File: config.mk
export PLATFORM = ihp-sg13g2
export DESIGN_NAME = rr_arbiter
export DESIGN_NICKNAME = d
export VERILOG_FILES = /design/src/rtl/arb_pkg.sv /design/src/rtl/rr_pick.sv /design/src/rtl/rr_arbiter.sv
export SDC_FILE = /design/constraint.sdc
export NUM_CORES = 1
export LEC_CHECK = 0
export ABC_AREA = 1
export BUFFER_PORTS_ARGS = -buffer_cell sg13g2_buf_2
export CAP_MARGIN = 20
export CORE_AREA = 20 20 83 86
export CTS_BUF_LIST = sg13g2_buf_4
export CTS_CLUSTER_DIAMETER = 40
export CTS_CLUSTER_SIZE = 7
export DETAILED_ROUTE_END_ITERATION = 7
export DIE_AREA = 0 0 103 106
export GPL_TIMING_DRIVEN = 0
export PLACE_DENSITY = 0.61
export RECOVER_POWER = 25
export SETUP_SLACK_MARGIN = 0.4
export SYNTH_ARGS = -nofsm -noshare
export SYNTH_HDL_FRONTEND = slang
export SYNTH_SLANG_ARGS = --single-unit
export TNS_END_PERCENT = 100
File: constraint.sdc
create_clock -name clk -period 1.1 [get_ports clk]
set_clock_uncertainty 0.05 [all_clocks]
set_input_delay 0.22 -clock clk [delete_from_list [all_inputs] [get_ports clk]]
set_output_delay 0.22 -clock clk [all_outputs]
set_load 0.03 [all_outputs]
File: src/rtl/arb_pkg.sv
// Shared types for the round-robin arbiter: ownership FSM encoding and default width.
package arb_pkg;
  typedef enum logic {IDLE, OWN} arb_state_t;
  localparam int ARB_N_DEFAULT = 4;
endpackage

File: src/rtl/rr_pick.sv
// Rotating-priority pick: lowest requester at or above ptr, else lowest requester overall.
module rr_pick #(
  parameter int N = 4
) (
  input  logic [N-1:0]         req,
  input  logic [$clog2(N)-1:0] ptr,
  output logic [$clog2(N)-1:0] id,
  output logic                 valid
);
  localparam int IW = $clog2(N);

  logic [N-1:0] masked;

  always_comb begin
    masked = '0;
    for (int i = 0; i < N; i++) masked[i] = req[i] && (i >= int'(ptr));
  end

  // Descending scans so the last hit, i.e. the lowest index, wins.
  always_comb begin
    id    = '0;
    valid = |req;
    for (int i = N - 1; i >= 0; i--)
      if (req[i]) id = IW'(i);
    if (|masked)
      for (int i = N - 1; i >= 0; i--)
        if (masked[i]) id = IW'(i);
  end
endmodule

File: src/rtl/rr_arbiter.sv
// Registered round-robin arbiter with held ownership, hold limit and zero-bubble handover.
module rr_arbiter
  import arb_pkg::*;
#(
  parameter int N        = ARB_N_DEFAULT,
  parameter int MAX_HOLD = 8
) (
  input  logic                 clk,
  input  logic                 rst,
  input  logic [N-1:0]         req,
  input  logic                 done,
  output logic [N-1:0]         gnt,
  output logic [$clog2(N)-1:0] gnt_id,
  output logic                 gnt_valid
);
  localparam int IW        = $clog2(N);
  localparam int HW        = (MAX_HOLD > 0) ? $clog2(MAX_HOLD + 1) : 1;
  localparam int HOLD_LAST = (MAX_HOLD > 0) ? MAX_HOLD - 1 : 0;

  arb_state_t    state, state_nxt;
  logic [IW-1:0] ptr, ptr_nxt, id_nxt;
  logic [HW-1:0] hold_cnt, hold_nxt;
  logic          valid_nxt;
  logic [N-1:0]  gnt_nxt;

  logic [IW-1:0] idle_id, ho_id, ho_ptr;
  logic          idle_valid, ho_valid;
  logic [N-1:0]  ho_req;
  logic          hold_hit, rel;

  // The releasing owner is removed from the handover pick so it cannot win back-to-back.
  assign ho_req   = req & ~(N'(1) << gnt_id);
  assign ho_ptr   = (gnt_id == IW'(N - 1)) ? '0 : gnt_id + 1'b1;
  assign hold_hit = (MAX_HOLD != 0) && (hold_cnt == HW'(HOLD_LAST));
  assign rel      = done || !req[gnt_id] || hold_hit;

  rr_pick #(.N(N)) u_pick_idle (.req(req),    .ptr(ptr),    .id(idle_id), .valid(idle_valid));
  rr_pick #(.N(N)) u_pick_ho   (.req(ho_req), .ptr(ho_ptr), .id(ho_id),   .valid(ho_valid));

  always_comb begin
    state_nxt = state;
    ptr_nxt   = ptr;
    hold_nxt  = hold_cnt;
    id_nxt    = gnt_id;
    valid_nxt = gnt_valid;
    case (state)
      IDLE: begin
        if (idle_valid) begin
          state_nxt = OWN;
          id_nxt    = idle_id;
          valid_nxt = 1'b1;
          hold_nxt  = '0;
        end
      end
      OWN: begin
        if (!rel) begin
          if (hold_cnt != '1) hold_nxt = hold_cnt + 1'b1;
        end else begin
          ptr_nxt  = ho_ptr;
          hold_nxt = '0;
          if (ho_valid) begin
            id_nxt = ho_id;
          end else begin
            state_nxt = IDLE;
            id_nxt    = '0;
            valid_nxt = 1'b0;
          end
        end
      end
      default: begin
        state_nxt = IDLE;
        id_nxt    = '0;
        valid_nxt = 1'b0;
      end
    endcase
    gnt_nxt = valid_nxt ? (N'(1) << id_nxt) : '0;
  end

  always_ff @(posedge clk) begin
    if (rst) begin
      state     <= IDLE;
      ptr       <= '0;
      hold_cnt  <= '0;
      gnt       <= '0;
      gnt_id    <= '0;
      gnt_valid <= 1'b0;
    end else begin
      state     <= state_nxt;
      ptr       <= ptr_nxt;
      hold_cnt  <= hold_nxt;
      gnt       <= gnt_nxt;
      gnt_id    <= id_nxt;
      gnt_valid <= valid_nxt;
    end
  end
endmodule
Yosys cells after proc, flatten, opt, wreduce, memory -nomap -nowiden
Cells that the tools add are included.
- bits of input ports: 7
- logic and storage cells: 79
- output and inout port bits: 7
- flip-flop bits (word level): 14
- reduce and logical (&&, ||, !) cells: 16
- bitwise logic cells: 4
- shifts and indexed selects: 2
- $add $sub $neg: 2
- equal/unequal tests: 5
- multiplexer cells: 37
- order comparisons: 7
- operator list (kind ; number):
    2-to-1 mux 2 bit ; 22
    OR reduction 4 bit ; 4
    2-to-1 mux 4 bit ; 3
    >= comparator 1 x 2 -> 1 bit, first input constant ; 4
    one-hot mux 4 bit (2 select lines) ; 1
    << shifter 1 x 2 -> 4 bit, first input constant ; 2
    2-to-1 mux 1 bit ; 7
    logical AND 1 bit ; 6
    adder 4 x 1 -> 4 bit, second input constant ; 1
    bitwise AND 4 bit ; 1
    equality test 4 x 3 -> 1 bit, second input constant ; 1
    >= comparator 2 bit, first input constant ; 2
    inequality test 4 bit, second input constant ; 1
    inverter 4 bit ; 1
    one-hot mux 1 bit (2 select lines) ; 2
    one-hot mux 2 bit (2 select lines) ; 1
    AND reduction 2 bit ; 2
    < comparator 2 x 3 -> 1 bit, second input constant ; 1
    inequality test 3 x 1 -> 1 bit, second input constant ; 1
    adder 2 x 1 -> 2 bit, second input constant ; 1
    binary-select mux 1 bit (select 2 bit) ; 1
    equality test 2 bit, second input constant ; 1
    logical OR 1 bit ; 2
    inequality test 2 bit, second input constant ; 1
    3 further kinds ; 4

Depth between registers and ports, before layout
Gate-level depths: netlist of the first run.
- depth in word-level cells: 16
- depth in mapped cells: 13
- mapped depth without buffers: 12

Modules after synthesis
From an unflattened synthesis of the first run, not the netlist that was laid out.
- cell total of the unflattened synthesis: 126
- area total of the unflattened synthesis: 1692.8 um^2
- modules (own cells, without submodules) (module ; seq. area each (um^2) ; times used ; area each (um^2) ; cells an instance):
    rr_arbiter ; 685.8 ; 1 ; 1351.7 ; 92
    rr_pick ; 0.0 ; 2 ; 170.6 ; 17

Worst setup path after synthesis of the first run
OpenSTA, ideal clock, no wires.
- path type: register to register
- start point: reg gnt_id[0]
- end point: reg gnt[0]
- library setup time: 121 ps
- data arrival time: 1000 ps
- required time: 929 ps
- path slack: -71 ps
- stages on the path, launching flop included: 13
- period minus slack after synthesis: 1171 ps
- buffers on the path: 1
- cell sequence: dfrbpq_1 -> buf_16 -> inv_8 -> nand3_1 -> inv_1 -> nor2_1 -> nand2_1 -> nand3_1 -> nand2_2 -> nand2_1 -> nand2b_1 -> nor2_1 -> nor2b_1
- cells in the longest elaborated chain, start to end: 16
- elaborated cells between the ends (all ways): 38
- those cells by class: 1 x add/sub; 3 x order compare; 1 x eq/ne; 2 x shift; 19 x mux; 3 x bitwise; 9 x reduce/logical
- RTL lines (element ; line ; source):
    from (decl) ; rr_arbiter.sv:13 ; output logic [$clog2(N)-1:0] gnt_id,
    from (signal assigned) ; rr_arbiter.sv:92 ; gnt_id <= id_nxt;
    << shifter 1 x 2 -> 4 bit ; rr_arbiter.sv:32 ; assign ho_req = req & ~(N'(1) << gnt_id);
    inverter 4 bit ; rr_arbiter.sv:32 ;
    bitwise AND 4 bit ; rr_arbiter.sv:32 ;
    2-to-1 mux 2 bit (4 in a row) ; rr_pick.sv:24 ; if (req[i]) id = IW'(i);
    2-to-1 mux 2 bit (4 in a row) ; rr_pick.sv:27 ; if (masked[i]) id = IW'(i);
    2-to-1 mux 2 bit ; rr_pick.sv:25 ; if (|masked)
    2-to-1 mux 2 bit ; rr_arbiter.sv:61 ; if (ho_valid) begin
    2-to-1 mux 2 bit ; rr_arbiter.sv:56 ; if (!rel) begin
    one-hot mux 2 bit (2 select lines) ; rr_arbiter.sv:46 ; case (state)
    << shifter 1 x 2 -> 4 bit ; rr_arbiter.sv:76 ; gnt_nxt = valid_nxt ? (N'(1) << id_nxt) : '0;
    to (signal assigned) ; rr_arbiter.sv:91 ; gnt <= gnt_nxt;
    to (decl) ; rr_arbiter.sv:12 ; output logic [N-1:0] gnt,
Parallel ways exist; a longest one is shown, timed or not. The select of a mux whose other input is x is not followed.
A chain may end at the register's enable or synchronous reset.

Worst setup path after layout of the first run
Same ends and word-level chain as after synthesis.

==> results of run 1 <==
==> per-layer routing <==
layer   up-vias  share of wire
Metal1      520              -
Metal2      395           0.57
Metal3       17           0.41
Metal4        0          0.025
Metal5        -              0
==> Yosys cell counts (all sizes together) <==
master	count
nand2	32
nor2	22
inv	19
dfrbpq	14
nand3	11
a21oi	10
nor2b	6
o21ai	6
nor3	5
nand2b	3
and2	2
buf	2
a21o	1
a22oi	1
nand3b	1
nand4	1
tiehi	1
==> sequential cells by signal (all words and copies together), names as in the netlist <==
name,count
state,1
gnt_id,2
hold_cnt,4
ptr,2
gnt_valid,1
gnt,4
==> worst max-delay path, stage by stage, from the launching register on <==
cell	delay [ns]
dfrbpq_2	0.21
buf_16	0.08
buf_16	0.07
nor2_2	0.06
buf_1	0.10
nand2b_1	0.10
nand2_2	0.06
nor2b_2	0.09
nor2b_2	0.08
nor2_2	0.07
nand2_2	0.07
nor2b_1	0.07
==> path summary, 6_finish.rpt <==
| path | start | to | slack (ns) | cells after the start |
|---|---|---|---|---|
| worst min-delay path | rst | hold_cnt[0] | 0.12 | 2 |
| worst max-delay path | gnt_id[0] | gnt[0] | -0.14 | 11 |
| worst max register to register | gnt_id[0] | gnt[0] | -0.14 | 11 |
| worst min register to register | hold_cnt[2] | hold_cnt[2] | 0.26 | 2 |
==> cells by family (layout without fill, tap and decap cells) <==
kind of cell           after synthesis  after routing  synth area share
buffers and inverters               21             53           0.09794
other                                1             14          0.004124
AOI/OAI and AO/OA                   18             18           0.09586
and+or+nand+nor                     83             83            0.4124
DFF                                 14             14            0.3897
==> per-stage QoR <==
step | utilization | TNS, ns
3_5_place_dp | 0.5288 | -3.736
5_1_grt | 0.6313 | -2.379
2_1_floorplan | - | 0
4_1_cts | 0.5976 | -1.292
3_3_place_gp | 0.5231 | -0.4409
6_report | 0.6313 | -1.139
==> power by group through the flow <==
stage          logic (uW)  clock network, uW  registers (uW)
2_1_floorplan         188                  0             790
3_3_place_gp          275                  0             770
3_5_place_dp          289                  0             764
4_1_cts               366                214             758
5_1_grt               450                227             762
6_report              411                207             759
==> final cells by class <==
type	count	area [um^2]
timing repair buffer	28	375.6
buffer	2	54.43
clock inverter	1	5.443
tie	14	101.6
multi-input combinational	101	983.4
clock buffer	3	43.55
sequential	14	693.1
fill	215	1392
inverter	19	125.2
==> repair_timing <==
| action | CTS | global route |
|---|---|---|
| hold buffers | 0 | 0 |
| setup endpoints to repair | 21 | 21 |
| setup buffers | 7 | 6 |
| pin swaps | 17 | 10 |
| resized for setup | 29 | 22 |
==> results_dict.tcl, run 1 <==
set metrics [dict create \
    cts_root_buf "buf_4" \
    clk_latency_ns 0.18 \
    worstHoldPathType "primary input to flip-flop" \
    hpwl_um 2487 \
    hold_viol 0 \
    metal2_length_um 1840 \
    drt-total-wl_um 3241 \
    cp.required_ns 1.10 \
    grt_pass1_vias 948 \
    synth_area_leader_cell "dfrbpq_1" \
    clock_sinks 14 \
    grt_usage 0.04354 \
    yosysUniqueCellTypes 23 \
    ys_ff_latch 14 \
    seqPwrFrac 0.551 \
    slew_viol_final 0 \
    wl_metal4_um 81 \
    placed_cells 165 \
    netlist_area_mm2 0.001760 \
    antenna_found_initial 0 \
    setup_violations 13 \
    status "complete, but fails checks" \
    avgRoutedWirePerCell_um 17.81 \
    rows 16 \
    overflow 0 \
    drive_above_1_share 0.3736 \
    via_count 932 \
    syn_area_per_cell_um2 12.85 \
    whs_ns 0.1151 \
    cts.reportedPaths.clkPinSlew_ns 0.04 \
    core_mm2 0.003774 \
    worst_slew_pin_slew_ns 0.2008 \
    yosysTopAreaCellShare 0.3897 \
    slew_headroom 0.9199 \
    period_share 1.127 \
    fin_nets 190 \
    p_clk_frac 0.150 \
    synthTopCellsByArea "dfrbpq_1, nand2_1, nor2_1, nand3_1, inv_1" \
    place_ws_ns -0.3391 \
    crit_path_end_kind "flip-flop" \
    final_antenna_net_count 0 \
    layout-area-overhead-vs-synth_pct 35.36 \
    use_metal2 0.1159 \
    p_sw_uw 329.5 \
    leakagePower_uw 0.1017 \
    max_cap_viol_count 0 \
    final_common_cell "nand2_2" \
    cts.path.max_buffers 2 \
    route.metal3.wl_um 1320 \
    dieArea_mm2 0.01092 \
    grt_max_degree 9 \
    power.internal_uw 1048 \
    switching_share 0.2393 \
    dr.pass1.iters 4 \
    metal4_usage 0 \
    drtIter0Drc 57 \
    grt_pass1_wl_um 5407 \
    fin_area_mm2 0.002382 \
    finalWorstSetupSlack_ns -0.1394 \
    initial_core_util 0.4663 \
    p_per_area_mw_per_mm2 578.1 \
    htreeDepth 1 \
    n_antenna_cell 0 \
    drv_fanout 0 \
    numCtsBuffers 3 \
    place.gp.congestion 0.4714 \
    peakVddDrop_mv 4.386 \
    seq_area_frac_synth 0.3897 \
    nWellTaps 0 \
    synthCells 137 \
    critPathMaxFanout 8 \
    yosysWarnings 1 \
    dieHeight_um 106 \
    final_cells 182 \
    use_metal3 0.06583 \
    path_class "flip-flop to flip-flop" \
    violations "setup timing" \
    viasPerCell 5.121 \
    arrival_ns 1.24 \
    layout_common_cells "nand2_2, inv_1, nand2_1, tiehi" \
    total_power_uw 1377 \
    placed_area_mm2 0.001996 \
    p_comb_frac 0.299 \
    io_buffers 12 \
    cts_tree "done" \
    cp-start-kind "flip-flop" \
    die_x_um 103 \
    drcViolationCount 0 \
    busiest_layer "Metal2" \
    ioPinCount 14 \
    rsz0062_at_grt "yes" \
    clock.fmax_ghz 0.8069 \
    min_period_ns 1.239 \
]
Power figures use the tool's default switching activity.
==> inputs of run 2 (changes only) <==
==> constraint.sdc (replaced) <==
create_clock -name clk -period 1.1 [get_ports clk]
set_clock_uncertainty 0.05 [all_clocks]
set_input_delay 0.055 -clock clk [delete_from_list [all_inputs] [get_ports clk]]
set_output_delay 0.055 -clock clk [all_outputs]
set_load 0.03 [all_outputs]
==> run 2 against run 1 <==
Net effect: the run still ends with setup timing unresolved; fmax rose by 2.0%; critical path depth did not move; die area did not move; clock power barely moved; count of clock-buffer cells in the layout did not move; setup slack improved by 0.024 ns; critical endpoint is now gnt[1]; final cell count fell by 1.1%; largest power group unchanged; critical path type unchanged; hold slack improved by 0.037 ns; highest routed layer unchanged.
==> results_dict.tcl, run 2 (synthesis results as in run 1) <==
set metrics [dict create \
    peakVddDrop_mv 4.398 \
    grt_pass1_wl_um 5385 \
    fin_area_mm2 0.002284 \
    cts_root_buf "buf_4" \
    slew_headroom 0.9225 \
    avgRoutedWirePerCell_um 17.72 \
    drive_above_1_share 0.3611 \
    clock_sinks 14 \
    grt_max_degree 9 \
    seqPwrFrac 0.565 \
    period_share 1.105 \
    antenna_found_initial 0 \
    final_antenna_net_count 0 \
    cts_tree "done" \
    viasPerCell 5.122 \
    critPathMaxFanout 8 \
    worstHoldPathType "primary input to flip-flop" \
    clk_latency_ns 0.18 \
    cp-start-kind "flip-flop" \
    io_buffers 12 \
    grt_pass1_vias 946 \
    cp.required_ns 1.10 \
    p_clk_frac 0.154 \
    power.internal_uw 1014 \
    overflow 0 \
    metal2_length_um 1798 \
    core_mm2 0.003774 \
    reg_top3 "gnt x4, hold_cnt x4" \
    rows 16 \
    drt-total-wl_um 3189 \
    path_class "flip-flop to flip-flop" \
    dr.pass1.iters 4 \
    max_cap_viol_count 0 \
    worst_slew_pin_slew_ns 0.1942 \
    dieArea_mm2 0.01092 \
    layout-area-overhead-vs-synth_pct 29.79 \
    numCtsBuffers 3 \
    layout_common_cells "nand2_2, inv_1, nand2_1, tiehi, buf_2" \
    place_ws_ns -0.3391 \
    clock.fmax_ghz 0.8227 \
    hold_viol 0 \
    crit_path_end_kind "flip-flop" \
    arrival_ns 1.22 \
    total_power_uw 1335 \
    fin_nets 188 \
    placed_area_mm2 0.001996 \
    p_sw_uw 320.9 \
    die_x_um 103 \
    setup_violations 13 \
    finalWorstSetupSlack_ns -0.1155 \
    drcViolationCount 0 \
    p_comb_frac 0.281 \
    via_count 922 \
    leakagePower_uw 0.1040 \
    slew_viol_final 0 \
    ioPinCount 14 \
    grt_usage 0.04316 \
    nWellTaps 0 \
    hpwl_um 2487 \
    htreeDepth 1 \
    drtIter0Drc 51 \
    final_common_cell "nand2_2" \
    status "complete, but fails checks" \
    initial_core_util 0.4663 \
    drv_fanout 0 \
    place.gp.congestion 0.4714 \
    rsz0062_at_grt "yes" \
    p_per_area_mw_per_mm2 584.5 \
    n_antenna_cell 0 \
    route.metal3.wl_um 1319 \
    switching_share 0.2404 \
    dieHeight_um 106 \
    cts.reportedPaths.clkPinSlew_ns 0.05 \
    cts.path.max_buffers 2 \
    wl_metal4_um 71 \
    violations "setup timing" \
    min_period_ns 1.215 \
]
[run 2: critical path: stages (launching register included)]
cell,delay (ns)
dfrbpq_2,0.21
buf_16,0.08
buf_16,0.07
nor2_2,0.06
buf_1,0.10
nand2b_1,0.10
nand2_2,0.06
nor2b_2,0.09
nor2b_2,0.08
nor2_2,0.07
nand2_2,0.06
nor2b_1,0.05
[run 2: what timing repair did]
| action | CTS | global route |
|---|---|---|
| setup buffers | 6 | 4 |
| hold buffers | 1 | 0 |
| gates resized for setup | 18 | 16 |
| hold endpoints to repair | 1 | 0 |
| pin swaps | 17 | 10 |
| endpoints found under the setup margin | 14 | 14 |
[run 2: layer usage]
layer   up-vias  track usage  share of wire
Metal5        -            0              0
Metal4        0            0          0.022
Metal3       15      0.06485           0.41
Metal2      391       0.1154           0.56
Metal1      516            -              -
[run 2: power by group through the flow]
stage | clock (uW) | sequential (uW) | combinational (uW)
CTS | 213 | 754 | 344
global placement | 0 | 770 | 275
finish | 206 | 754 | 375
floorplan | 0 | 790 | 188
global route | 227 | 757 | 412
detailed placement | 0 | 764 | 289
[run 2: path summary, 6_finish.rpt]
check                   start     endpoint  slack (ns)  depth (start not counted)
hold / removal            rst  hold_cnt[2]        0.15                          3
setup / recovery    gnt_id[0]       gnt[1]       -0.12                         11
hold reg to reg   hold_cnt[2]  hold_cnt[2]        0.26                          2
setup reg to reg    gnt_id[0]       gnt[1]       -0.12                         11
[run 2: final cells by class]
type,count,area (um^2)
fill,224,1490
tie,14,101.6
multi-input combinational,101,983.4
buffer,2,54.43
clock buffer,3,43.55
timing repair buffer,26,281.2
sequential,14,689.5
clock inverter,1,5.443
inverter,19,125.2
[run 2: stage by stage]
step	hold slack, ns	instances	TNS (ns)	util
2_1_floorplan	0.1721	150	0	-
3_3_place_gp	0.2199	162	-0.1794	0.5231
3_5_place_dp	0.1279	165	-3.736	0.5288
4_1_cts	0.1566	176	-1.292	0.5803
5_1_grt	0.1790	180	-2.379	0.6053
6_report	0.1518	180	-1.092	0.6053
==> inputs of run 3 (changes only) <==
- ABC_AREA: 1 -> not set
- PLACE_DENSITY: 0.61 -> 0.63
==> run 3 against run 2 <==
Net effect: setup slack worse by 0.12 ns; the flow still finishes with violations (setup timing); fmax fell by 9.3%; via count up 11%; first-iteration DRC count grew 65%; critical endpoint is now gnt[0]; wire length is 24% higher; sequential power rose by 0.9%; synthesized cell count fell by 17%; total power up 3.7%; highest routed layer unchanged; largest cell class unchanged; critical path depth is 3 lower.
==> results_dict.tcl, run 3 <==
set metrics [dict create \
    leakagePower_uw 0.09908 \
    yosysTopAreaCellShare 0.3765 \
    drive_above_1_share 0.2781 \
    cp.required_ns 1.11 \
    switching_share 0.2254 \
    ioPinCount 14 \
    rsz0062_at_grt "yes" \
    rows 16 \
    status "complete, but fails checks" \
    cts_tree "done" \
    n_fill_cell 194 \
    hpwl_um 2733 \
    p_clk_frac 0.142 \
    drtIter0Drc 84 \
    whs_ns 0.09417 \
    grt_pass1_wl_um 6386 \
    reg2reg_slack_ns -0.24 \
    syn_area_per_cell_um2 15.98 \
    power.internal_uw 1072 \
    clock.fmax_ghz 0.7462 \
    crit_path_start "gnt_id[0]" \
    r2r_start "gnt_id[0]" \
    period_share 1.218 \
    synthCells 114 \
    seq_area_frac_synth 0.3765 \
    max_cap_viol_count 0 \
    clock_sinks 14 \
    yosysUniqueCellTypes 32 \
    cts_root_buf "buf_4" \
    fin_area_mm2 0.002486 \
    cts.path.max_buffers 2 \
    ys_dominant_reg_cell "dfrbpq_1" \
    worstHoldPathType "primary input to flip-flop" \
    fin_nets 178 \
    viasPerCell 6.059 \
    avgRoutedWirePerCell_um 23.43 \
    grt_max_degree 9 \
    dr.pass1.iters 4 \
    crit_path_end_kind "flip-flop" \
    nWellTaps 0 \
    hold_start "req[0]" \
    yosysWarnings 1 \
    endpoint "gnt[0]" \
    synthTopCellsByArea "dfrbpq_1, a21oi_1, buf_8, a221oi_1, mux2_1" \
    grt_pass1_vias 1011 \
    drcViolationCount 0 \
    p_comb_frac 0.308 \
    p_per_area_mw_per_mm2 556.8 \
    dieArea_mm2 0.01092 \
    peakVddDrop_mv 4.225 \
    cts.reportedPaths.clkPinSlew_ns 0.05 \
    via_count 1024 \
    finalWorstSetupSlack_ns -0.2400 \
    layout_common_cells "buf_1, tiehi, buf_2, dfrbpq_1, a21oi_1" \
    total_power_uw 1384 \
    p_sw_uw 312.0 \
    numCtsBuffers 3 \
    reg_top3 "gnt x4, hold_cnt x4" \
    hold_viol 0 \
    slew_viol_final 0 \
    synth_area_leader_cell "dfrbpq_1" \
    worst_slew_pin_slew_ns 0.2320 \
    final_antenna_net_count 0 \
    dieHeight_um 106 \
    grt_usage 0.05327 \
    n_antenna_cell 0 \
    io_buffers 10 \
    path_class "flip-flop to flip-flop" \
    clk_latency_ns 0.17 \
    core_mm2 0.003774 \
    synth_common_cells "a21oi_1, dfrbpq_1, inv_1, nand2_1, nor2_1" \
    ff2ff_path_depth 8 \
    initial_core_util 0.4827 \
    final_common_cell "buf_1" \
    die_x_um 103 \
    drv_fanout 0 \
    seqPwrFrac 0.550 \
    arrival_ns 1.35 \
    violations "setup timing" \
    min_period_ns 1.340 \
    netlist_area_mm2 0.001822 \
    layout-area-overhead-vs-synth_pct 36.45 \
    placed_area_mm2 0.002061 \
    setup_violations 13 \
    antenna_found_initial 0 \
    setup-tns-final_ns -2.042 \
    critPathMaxFanout 4 \
    drt-total-wl_um 3959 \
    r2r-end "gnt[0]" \
    place_ws_ns -0.5028 \
    slew_headroom 0.9075 \
    cp-start-kind "flip-flop" \
    htreeDepth 1 \
    ys_ff_latch 14 \
    overflow 0 \
    place.gp.congestion 0.4904 \
]
run 3: cell count changes after synthesis, sizes merged, moves of 4 or more:
cell,previous run,this run
a21oi,10,15
nor2,22,7
inv,19,8
nand3,11,3
a221oi,0,6
a21o,1,5
mux2,0,5
nor4,0,4
buf,2,7
nand2,32,8
run 3: worst min path at each step:
stage             endpoint  depth (start not counted)
3_3_place_gp   hold_cnt[1]                          2
3_5_place_dp     gnt_id[0]                          2
6_report       hold_cnt[3]                          3
5_1_grt        hold_cnt[3]                          3
2_1_floorplan       gnt[0]                          0
4_1_cts        hold_cnt[3]                          3
run 3: critical path, cell delays in order, from the launching register on:
cell and delay (ns):
dfrbpq_2 0.21, buf_16 0.08, buf_16 0.07, mux4_1 0.24, buf_8 0.10, a21oi_2 0.06, a221oi_1 0.16, buf_2 0.14
and3_1 0.11
run 3: cells by family (layout without fill, tap and decap cells):
kind of cell    after synthesis  count (layout)  share of synthesized area
xor+xnor                      1               1                   0.007968
compound gates               30              30                     0.1823
simple gates                 47              47                     0.2450
other cells                   1              14                   0.003984
mux                           6               6                    0.07171
buf+inv                      15              57                     0.1126
flops                        14              14                     0.3765
run 3: routing by layer:
metal	GRT usage	wire length, um	up-vias
Metal5	0	0	-
Metal4	0.006437	330	0
Metal3	0.06781	1490	48
Metal2	0.1531	2138	458
Metal1	-	-	518
run 3: cell type report:
| type | instances | area (um^2) | area share |
|---|---|---|---|
| multi-input combinational | 84 | 987.0 | 0.3971 |
| sequential | 14 | 689.5 | 0.2774 |
| timing repair buffer | 39 | 459.0 | 0.1847 |
| buffer | 7 | 161.5 | 0.06496 |
| tie | 14 | 101.6 | 0.04088 |
| clock buffer | 3 | 43.55 | 0.01752 |
| inverter | 8 | 43.55 | 0.01752 |
run 3: power by group through the flow:
stage                     clock, uW  combinational (uW)  sequential, uW
after detailed placement          0                 289             772
after global placement            0                 276             771
after global routing            222                 457             763
final                           196                 427             761
after floorplan                   0                 187             796
after CTS                       204                 385             761
run 3: timing repair:
item / CTS / global route
endpoints found under the setup margin: 14 / 15
hold buffers: 1 / 0
gates resized for setup: 19 / 11
endpoints found under the hold margin: 2 / 0
pin swaps: 6 / 10
setup buffers: 17 / 4
run 3: per-stage QoR:
stage               instances    util
global route              169  0.6587
detailed placement        144  0.5462
floorplan                 127       -
CTS                       165  0.6332
finish                    169  0.6587
global placement          137  0.5327
